===== src/rtl/multi_delay.sv =====
// -----------------------------------------------------------------------------
// multi_delay
//
// Bank of NCH independent programmable delay/period channels. Each channel owns
// a period register P, a counter and a three-state FSM (IDLE / COUNT / DONE).
// While counting, the counter runs 0..P and the channel raises `sig` for the
// one cycle in which the counter equals P. In periodic mode it then restarts
// from 0, so pulses recur every P+1 cycles. In one-shot mode it parks in DONE
// until its enable drops. All channels share a single period write port.
//
// If P is rewritten below the value the counter has already reached, the
// channel is overrun. It then reports neither `sig` nor `flg`, restarts its
// count from 0 on the next edge and sets a sticky error flag. Because of this
// restart the counter never runs past P, so it can never wrap.
//
// Parameters
//   NCH        number of channels (1..16)
//   CBITS      counter / period width
//   RST_PERIOD period loaded into every channel by reset (must fit in CBITS)
//   CHBITS     derived channel-select width, max(1, clog2(NCH)); not to be set
//
// Ports
//   clk      in   1       sole clock, rising edge
//   rst      in   1       asynchronous active-high reset
//   en       in   NCH     per-channel run enable (level)
//   mode     in   NCH     per-channel mode: 0 periodic, 1 one-shot
//   wr_en    in   1       period write strobe
//   wr_ch    in   CHBITS  channel addressed by the write; wr_ch >= NCH is ignored
//   wr_data  in   CBITS   new period value
//   err_clr  in   NCH     per-channel sticky error clear
//   sig      out  NCH     terminal-count pulse (COUNT and cnt == P)
//   flg      out  NCH     counting and below terminal count (COUNT and cnt < P)
//   err      out  NCH     sticky overrun error
//   done     out  NCH     one-shot completed (state DONE)
// -----------------------------------------------------------------------------
module multi_delay #(
  parameter int NCH        = 4,
  parameter int CBITS      = 17,
  parameter int RST_PERIOD = 100000,
  localparam int CHBITS    = (NCH > 1) ? $clog2(NCH) : 1
) (
  input  logic              clk,
  input  logic              rst,
  input  logic [NCH-1:0]    en,
  input  logic [NCH-1:0]    mode,
  input  logic              wr_en,
  input  logic [CHBITS-1:0] wr_ch,
  input  logic [CBITS-1:0]  wr_data,
  input  logic [NCH-1:0]    err_clr,
  output logic [NCH-1:0]    sig,
  output logic [NCH-1:0]    flg,
  output logic [NCH-1:0]    err,
  output logic [NCH-1:0]    done
);

  typedef enum logic [1:0] {
    ST_IDLE  = 2'd0,
    ST_COUNT = 2'd1,
    ST_DONE  = 2'd2
  } state_t;

  localparam logic [CBITS-1:0] RST_P = CBITS'(RST_PERIOD);

  // ---------------------------------------------------------------------------
  // Shared write port decode. Comparing the select against each channel index
  // means an out-of-range wr_ch simply matches no channel.
  // ---------------------------------------------------------------------------
  logic [NCH-1:0] wr_hit;

  // NOTE: every signal assigned in always_comb gets a default on entry, so no
  // path through the block can leave it holding a value and infer a latch.
  always_comb begin
    wr_hit = '0;
    for (int i = 0; i < NCH; i++) begin
      if (wr_en && (int'(wr_ch) == i)) begin
        wr_hit[i] = 1'b1;
      end
    end
  end

  // ---------------------------------------------------------------------------
  // Per-channel datapath and FSM
  // ---------------------------------------------------------------------------
  for (genvar c = 0; c < NCH; c++) begin : g_ch

    state_t           state_q, state_d;
    logic [CBITS-1:0] cnt_q, cnt_d;
    logic [CBITS-1:0] per_q;
    logic             err_q, err_d;

    // Counter position relative to the period. Exactly one of these is high.
    logic at_tc, below_tc, over_tc;

    assign at_tc    = (cnt_q == per_q);
    assign below_tc = (cnt_q <  per_q);
    assign over_tc  = (cnt_q >  per_q);

    // -------------------------------------------------------------------------
    // State register (also holds counter, period and sticky error)
    // -------------------------------------------------------------------------
    // NOTE: sequential state uses non-blocking assignments so every register
    // samples the pre-edge values of the others, regardless of statement order.
    always_ff @(posedge clk or posedge rst) begin
      if (rst) begin
        state_q <= ST_IDLE;
        cnt_q   <= '0;
        per_q   <= RST_P;
        err_q   <= 1'b0;
      end else begin
        state_q <= state_d;
        cnt_q   <= cnt_d;
        err_q   <= err_d;
        // A new period takes effect from the cycle after the write edge; this
        // edge's transition was decided with the old period.
        if (wr_hit[c]) begin
          per_q <= wr_data;
        end
      end
    end

    // -------------------------------------------------------------------------
    // Next-state logic
    // -------------------------------------------------------------------------
    always_comb begin
      state_d = state_q;
      cnt_d   = cnt_q;
      unique case (state_q)
        ST_IDLE: begin
          cnt_d = '0;
          if (en[c]) begin
            state_d = ST_COUNT;
          end
        end

        ST_COUNT: begin
          if (!en[c]) begin
            // Dropping enable abandons the count; a pulse already showing
            // this cycle is not suppressed.
            state_d = ST_IDLE;
            cnt_d   = '0;
          end else if (below_tc) begin
            // cnt < P, so the increment cannot exceed P and never wraps.
            cnt_d = cnt_q + CBITS'(1);
          end else begin
            // Terminal count or overrun: both restart from zero. Only a
            // genuine terminal count can complete a one-shot.
            cnt_d = '0;
            if (at_tc && mode[c]) begin
              state_d = ST_DONE;
            end
          end
        end

        ST_DONE: begin
          cnt_d = '0;
          if (!en[c]) begin
            state_d = ST_IDLE;
          end
        end

        default: begin
          state_d = ST_IDLE;
          cnt_d   = '0;
        end
      endcase
    end

    // Overrun sets the sticky error; a set in the same cycle as a clear wins.
    assign err_d = (err_q & ~err_clr[c]) | ((state_q == ST_COUNT) & over_tc);

    // -------------------------------------------------------------------------
    // Output logic, purely from registered state
    // -------------------------------------------------------------------------
    logic sig_c, flg_c, done_c;

    always_comb begin
      sig_c  = 1'b0;
      flg_c  = 1'b0;
      done_c = 1'b0;
      unique case (state_q)
        ST_COUNT: begin
          sig_c = at_tc;
          flg_c = below_tc;
        end
        ST_DONE: begin
          done_c = 1'b1;
        end
        default: begin
          sig_c  = 1'b0;
          flg_c  = 1'b0;
          done_c = 1'b0;
        end
      endcase
    end

    assign sig[c]  = sig_c;
    assign flg[c]  = flg_c;
    assign done[c] = done_c;
    assign err[c]  = err_q;

  end : g_ch

endmodule : multi_delay

===== config.mk =====
export PLATFORM = asap7
export DESIGN_NAME = multi_delay
export DESIGN_NICKNAME = d
export VERILOG_FILES = /design/src/rtl/multi_delay.sv
export SDC_FILE = /design/constraint.sdc
export NUM_CORES = 1
export LEC_CHECK = 0
export CORE_MARGIN = 1.5
export CORE_UTILIZATION = 65
export CORNER = TC
export DETAILED_ROUTE_END_ITERATION = 7
export DONT_BUFFER_PORTS = 1
export PLACE_DENSITY_LB_ADDON = 0.25
export SKIP_CTS_REPAIR_TIMING = 1
export SYNTH_ARGS = -nofsm -noshare
export SYNTH_HDL_FRONTEND = slang
export SYNTH_SLANG_ARGS = --single-unit

===== constraint.sdc =====
# times in ps, capacitances in fF
create_clock -name clk -period 1150 [get_ports clk]
set_input_delay 0 -clock clk [delete_from_list [all_inputs] [get_ports clk]]
set_output_delay 0 -clock clk [all_outputs]
set_load 1 [all_outputs]

==> impl_metrics.env, run 1 <==
export IMPL_run_status="finished, final reports clean"
export IMPL_max_cap_violations=0
export IMPL_wire_per_inst_um=1.972
export IMPL_placement_setup_worst_slack_ps=741.3
export IMPL_critical_path_endpoint_type="register"
export IMPL_pin_count=50
export IMPL_yosys_register_bits=148
export IMPL_cellLeakagePower_nw=109.1
export IMPL_wire_length_of_the_first_global_routing_pass_mm=3.390
export IMPL_whs_path_depth=5
export IMPL_p_per_area_mw_per_mm2=2378
export IMPL_hold_end="g_ch[0].per_q[4]"
export IMPL_clkLatencyLatePin_ps=84
export IMPL_row_count=50
export IMPL_post_synth_inst_count=823
export IMPL_floorplan_die_height_um=16.71
export IMPL_total_power_uw=353.6
export IMPL_timing_setup_tns_ps=0
export IMPL_route_antenna_remaining_nets=0
export IMPL_final_layout_size_suffix_gt1_frac=0.4136
export IMPL_clkTransAtPathRegs_ps=15
export IMPL_clock_path_buffers=2
export IMPL_hold_path_startpoint="wr_data[4]"
export IMPL_synth_top_cell_area_share=0.4591
export IMPL_synth_area_top_cells="DFFASRHQNx1_ASAP7_75t_R (46%), XNOR2x2_ASAP7_75t_R (9.2%), NAND2x1_ASAP7_75t_R (6.7%)"
export IMPL_initialDrtViolationCount=297
export IMPL_die_width_um=16.71
export IMPL_async_flop_share=1.000
export IMPL_pin_count_of_the_biggest_net_entering_global_routing=95
export IMPL_worst_setup_path_start_kind="register"
export IMPL_r2r_slack_ps=730
export IMPL_period_needed_ps=420.2
export IMPL_timing_slew_headroom=0.3255
export IMPL_placeableCoreArea_um2=184.4
export IMPL_fin_cells=1263
export IMPL_crit_required_ps=1215
export IMPL_beginning_of_the_critical_path="g_ch[1].cnt_q[4]"
export IMPL_layout_worst_path_cycle_share=0.3654
export IMPL_setup_viol=0
export IMPL_routed_wl_mm=2.491
export IMPL_numPortBuffers=0
export IMPL_dpl_cell_count=1033
export IMPL_clock_tree_from_tritoncts="done"
export IMPL_detailed_place_hpwl_mm=1.529
export IMPL_total_clock_buffers_created_by_cts=17
export IMPL_worstPathMaxFanout=5
export IMPL_grt_util_all_layers=0.09131
export IMPL_synth_cell_types=33
export IMPL_finish_net_count=1184
export IMPL_layout_fillers=807
export IMPL_first_global_vias=6966
export IMPL_path_class="register to register"
export IMPL_ir_drop_worst_case_vdd_v=0.001014
export IMPL_worst_path_cell_trace="OR5x1 > OR4x1 > OR3x1 > OR4x1 > OR3x1 > XNOR2x1 > AND3x1 > BUFx2"
export IMPL_post_synth_top_area_cell="DFFASRHQNx1_ASAP7_75t_R"
export IMPL_crit_path_top_delay_cell="DFFASRHQNx1_ASAP7_75t_R"
export IMPL_routed_via_density=6.991
export IMPL_clock_skew_final_ps=5.622
export IMPL_setup_slack_ps=729.8
export IMPL_critical_path_arrival_ps=485
export IMPL_worst_slew_pin_transition_ps=215.9
export IMPL_r2r_end="g_ch[1].cnt_q[15]"
export IMPL_clk_root_buf="BUFx4_ASAP7_75t_R"
export IMPL_routed_via_count=8830
export IMPL_worst_r2r_cell_count=8
export IMPL_drv_slew=0
export IMPL_max_freq_mhz=2380
export IMPL_rsz0062_at_grt="no"
export IMPL_synth_cell_area_um2=122.2
export IMPL_cp_slowest_stage_delay_ps=74
export IMPL_worst_hold_slack_ps=2.835
export IMPL_yosys_warnings=1
export IMPL_diodes=0
export IMPL_drc_violations_left=0
export IMPL_holdCritPathClass="input pin to register"
export IMPL_gp_congestion=0.5514
export IMPL_synth_area_per_cell_um2=0.1485
export IMPL_htree_num_levels=4
export IMPL_r2r_start="g_ch[1].cnt_q[4]"
export IMPL_drt_first_pass_iters=4
export IMPL_cell_with_the_most_instances_after_synthesis="DFFASRHQNx1_ASAP7_75t_R"
export IMPL_die_area_um2=279.3
export IMPL_tritoncts_num_sinks=148
export IMPL_synth_flop_cell="DFFASRHQNx1_ASAP7_75t_R"
export IMPL_final_hold_viol_count=0
export IMPL_synth_top_cells_by_count="DFFASRHQNx1_ASAP7_75t_R (148), INVx1_ASAP7_75t_R (96), NAND2x1_ASAP7_75t_R (93)"
export IMPL_synth_seq_area_share=0.4591
export IMPL_start_util=0.6626
export IMPL_area_delta_synth_final_pct=21.65
export IMPL_overflow=0
-- through the flow --
step                area (um^2)  utilization
finish                    148.7       0.8061
global route              148.7       0.8061
CTS                       134.1       0.7273
detailed placement        129.0       0.6993
global placement          129.0       0.6993
floorplan                 128.6            -
-- worst max path at each step --
stage / end / slack (ps) / cells after the start
2_1_floorplan: g_ch[0].per_q[10] / 547 / 1
3_3_place_gp: g_ch[3].cnt_q[16] / 749 / 7
3_5_place_dp: g_ch[3].cnt_q[16] / 741 / 7
4_1_cts: g_ch[3].cnt_q[16] / 739 / 7
5_1_grt: g_ch[1].cnt_q[15] / 719 / 8
6_report: g_ch[1].cnt_q[15] / 730 / 8
-- routing by layer --
layer	part of all wire	GRT usage	wire (um)
M4	0.12	0.03017	292
M2	0.32	0.2038	797
M5	0.033	0.02141	81
M6	0.00040	0	1
M3	0.53	0.1902	1319
M7	0	0	0
-- cells in the final DEF, fill, tap and decap left out, drive strengths merged --
cell type / n
AND3: 48
OR2: 14
AO22: 20
OA221: 2
OR4: 8
OA22: 2
AOI22: 3
NOR3: 1
AO32: 3
OR3: 27
INV: 102
OR5: 4
OAI21: 21
AND2: 39
AOI21: 3
NAND2: 93
NOR2: 7
XNOR2: 72
AOI211: 2
DFFASRHQN: 148
AO221: 8
TIEHI: 148
XOR2: 6
AO31: 1
OA211: 23
AND4: 25
AO21: 11
OA21: 79
MAJ: 6
OA222: 3
BUF: 229
AND5: 5
-- critical path, delay by kind of cell (launching register included) --
family / cells / cell delay [ps]
flip-flops: 1 / 74
XOR/XNOR: 1 / 16
AND/OR/NAND/NOR: 6 / 292
buffers and inverters: 1 / 19
-- registers in the layout (all words and copies together), names as in the netlist --
name          cells
g_ch.per_q       68
g_ch.state_q      8
g_ch.cnt_q       68
g_ch.err_q        4
-- cell families after synthesis --
family | share of synthesized area
AOI/OAI and AO/OA | 0.1714
xor gates and xnor gates | 0.1026
adders and majority gates | 0.006442
buffers and inverters | 0.05941
DFF | 0.4591
other | 0.0003579
and+or+nand+nor | 0.2007
-- final cells by class --
type	instances	area, um^2	area share
Clock buffer	26	4.666	0.03138
Clock inverter	6	0.4957	0.003334
Inverter	96	4.243	0.02854
Multi-Input combinational cell	536	58.80	0.3955
Sequential cell	148	56.10	0.3774
Tap cell	100	2.916	0.01961
Tie cell	148	6.474	0.04354
Timing Repair Buffer	203	14.97	0.1007
-- power breakdown --
part           internal (mW)  switching, mW  leakage (nW)
Combinational         0.0423         0.0284          77.4
Clock                 0.0834         0.0586          7.30
Sequential             0.125         0.0163          24.4
Total                  0.250          0.103           109
(Power assumes the default switching activity.)
==> run 2, diff against run 1 <==
--- a/config.mk
+++ b/config.mk
@@ -5,8 +5,9 @@
 export SDC_FILE = /design/constraint.sdc
 export NUM_CORES = 1
 export LEC_CHECK = 0
+export ABC_AREA = 1
 export CORE_MARGIN = 1.5
-export CORE_UTILIZATION = 65
+export CORE_UTILIZATION = 58
 export CORNER = TC
 export DETAILED_ROUTE_END_ITERATION = 7
 export DONT_BUFFER_PORTS = 1
==> constraint.sdc (replaced) <==
# times in ps, capacitances in fF
create_clock -name clk -period 360 [get_ports clk]
set_input_delay 0 -clock clk [delete_from_list [all_inputs] [get_ports clk]]
set_output_delay 0 -clock clk [all_outputs]
set_load 1 [all_outputs]
==> run 2 against run 1 <==
  * Cell count grew 18%
  * Global-route usage shrank 0.65 points
  * Combinational power grew to 4.4 times the previous value
  * Via count grew 5.6%
  * Clock skew grew 2.0 ps
  * Final area grew 15%
  * Largest cell class unchanged
  * Largest power group is now sequential cells
  * Highest routed layer is now M5
==> impl_metrics.env, run 2 <==
export IMPL_area_delta_synth_final_pct=19.10
export IMPL_synth_area_top_cells="DFFASRHQNx1_ASAP7_75t_R (39%), NOR2x1_ASAP7_75t_R (11%), XOR2x2_ASAP7_75t_R (9.2%)"
export IMPL_worst_setup_path_start_kind="register"
export IMPL_stdcell_area_um2=171.0
export IMPL_gp_congestion=0.5443
export IMPL_critical_path_arrival_ps=336
export IMPL_worst_hold_slack_ps=2.062
export IMPL_overflow=0
export IMPL_ir_drop_worst_case_vdd_v=0.003459
export IMPL_wire_per_inst_um=1.797
export IMPL_start_util=0.5938
export IMPL_cell_with_the_most_instances_after_synthesis="NOR2x1_ASAP7_75t_R"
export IMPL_clock_path_buffers=2
export IMPL_synth_seq_area_share=0.3907
export IMPL_layout_cells_most_common_list="BUFx2_ASAP7_75t_R (206), NOR2x1_ASAP7_75t_R (175), DFFASRHQNx1_ASAP7_75t_R (148), TIEHIx1_ASAP7_75t_R (148), NAND2x1_ASAP7_75t_R (122)"
export IMPL_worstPathMaxFanout=5
export IMPL_setup_slack_ps=23.57
export IMPL_routedLengthm2_um=976
export IMPL_synth_cell_area_um2=143.6
export IMPL_clk_root_buf="BUFx4_ASAP7_75t_R"
export IMPL_holdCritPathClass="input pin to register"
export IMPL_yosys_warnings=1
export IMPL_cellLeakagePower_nw=120.4
export IMPL_layout_worst_path_cycle_share=0.9345
export IMPL_fin_cells=1487
export IMPL_routed_via_count=9324
export IMPL_detailed_place_area_um2=151.3
export IMPL_pin_count_of_the_biggest_net_entering_global_routing=62
export IMPL_yosys_register_bits=148
export IMPL_setup_viol=0
export IMPL_crit_required_ps=360
export IMPL_wl_m4_um=238
export IMPL_total_clock_buffers_created_by_cts=17
export IMPL_async_flop_share=1.000
export IMPL_drt_first_pass_iters=4
export IMPL_critical_path_endpoint_type="primary output"
export IMPL_run_status="finished, final reports clean"
export IMPL_clkTransAtPathRegs_ps=17
export IMPL_synth_top_cell_area_share=0.3907
export IMPL_grt_util_all_layers=0.08481
export IMPL_tritoncts_num_sinks=148
export IMPL_pin_count=50
export IMPL_max_freq_mhz=2972
export IMPL_post_synth_inst_count=1011
export IMPL_routed_wl_mm=2.672
export IMPL_numPortBuffers=0
export IMPL_p_per_area_mw_per_mm2=6952
export IMPL_die_width_um=18.74
export IMPL_timing_slew_headroom=0.5306
export IMPL_dpl_cell_count=1250
export IMPL_wire_length_of_the_first_global_routing_pass_mm=3.833
export IMPL_period_needed_ps=336.4
export IMPL_clock_tree_from_tritoncts="done"
export IMPL_placement_setup_worst_slack_ps=36.14
export IMPL_layout_fillers=1222
export IMPL_rsz0062_at_grt="no"
export IMPL_synth_cell_types=33
export IMPL_r2r_slack_ps=35
export IMPL_mostFrequentLayoutCell="BUFx2_ASAP7_75t_R"
export IMPL_synth_area_per_cell_um2=0.1421
export IMPL_area_sequential_um2=56.10
export IMPL_reg_top3="g_ch.cnt_q (68), g_ch.per_q (68), g_ch.state_q (8)"
export IMPL_synth_top_cells_by_count="NOR2x1_ASAP7_75t_R (175), DFFASRHQNx1_ASAP7_75t_R (148), NAND2x1_ASAP7_75t_R (122)"
export IMPL_htree_num_levels=4
export IMPL_final_layout_size_suffix_gt1_frac=0.3321
export IMPL_drv_slew=0
export IMPL_diodes=0
export IMPL_clock_skew_final_ps=7.632
export IMPL_placeableCoreArea_um2=241.8
export IMPL_initialDrtViolationCount=204
export IMPL_first_global_vias=7831
export IMPL_wl_m3_mm=1.386
export IMPL_synth_flop_cell="DFFASRHQNx1_ASAP7_75t_R"
export IMPL_floorplan_die_height_um=18.74
export IMPL_clkLatencyLatePin_ps=87
export IMPL_finish_net_count=1395
export IMPL_timing_setup_tns_ps=0
export IMPL_multi_input_area_um2=78.54
export IMPL_worst_slew_pin_transition_ps=150.2
export IMPL_path_class="register to primary output"
export IMPL_route_antenna_remaining_nets=0
export IMPL_final_hold_viol_count=0
export IMPL_detailed_place_hpwl_mm=1.757
export IMPL_row_count=57
export IMPL_max_cap_violations=0
export IMPL_drc_violations_left=0
export IMPL_post_synth_top_area_cell="DFFASRHQNx1_ASAP7_75t_R"
export IMPL_routed_via_density=6.270
export IMPL_die_area_um2=351.0
-- run 2: logic make-up after synthesis --
kind of cell / synth area share
buffers and inverters: 0.06213
adders and majority gates: 0.009137
xor gates and xnor gates: 0.1234
DFF: 0.3907
AOI/OAI and AO/OA: 0.1169
and+or+nand+nor: 0.2976
other: 0.0003046
-- run 2: through the flow --
stage / total power, mW / utilization
2_1_floorplan: 0.6860 / -
3_3_place_gp: 0.7016 / 0.6256
3_5_place_dp: 0.7043 / 0.6256
4_1_cts: 1.127 / 0.6447
5_1_grt: 1.222 / 0.7072
6_report: 1.189 / 0.7072
-- run 2: worst paths after layout --
kind / from / end / depth (start not counted)
worst max register to register: g_ch[0].cnt_q[14] / g_ch[0].cnt_q[2] / 9
min in group asynchronous: rst / g_ch[1].per_q[13] / 6
worst max-delay path: g_ch[0].cnt_q[14] / flg[0] / 7
max in group asynchronous: rst / g_ch[3].per_q[9] / 6
worst min-delay path: wr_ch[0] / g_ch[3].per_q[13] / 4
worst min register to register: g_ch[1].cnt_q[16] / g_ch[1].cnt_q[16] / 1
-- run 2: where the power goes --
group	switching (mW)	total, mW	leakage, nW	internal, mW
clock	0.204	0.427	6.53	0.223
sequential	0.0599	0.447	23.4	0.387
combinational	0.152	0.314	90.4	0.162
total	0.416	1.19	120	0.772
-- run 2: layout make-up --
class                      count  area share
clock buffer                  19     0.02131
clock inverter                12    0.005797
inverter                     119     0.03094
multi-input combinational    704      0.4592
sequential                   148      0.3280
tap                          114     0.01944
tie                          148     0.03785
timing repair buffer         223     0.09743
-- run 2: worst max-delay path, stage by stage (launching register included) --
cell and delay [ps]:
DFFASRHQNx1_ASAP7_75t_R 82, XOR2x2_ASAP7_75t_R 44, NOR2x1_ASAP7_75t_R 16, AND2x2_ASAP7_75t_R 24, INVx1_ASAP7_75t_R 10, OAI21x1_ASAP7_75t_R 11, AOI21x1_ASAP7_75t_R 27, AND3x1_ASAP7_75t_R 35
-- run 2: routing by layer --
metal | vias up | track usage | share of wire
M1 | 3667 | - | -
M2 | 5161 | 0.1984 | 0.37
M3 | 434 | 0.1687 | 0.52
M4 | 62 | 0.02265 | 0.089
M5 | 0 | 0.02667 | 0.026
M6 | 0 | 0 | 0
M7 | - | 0 | 0
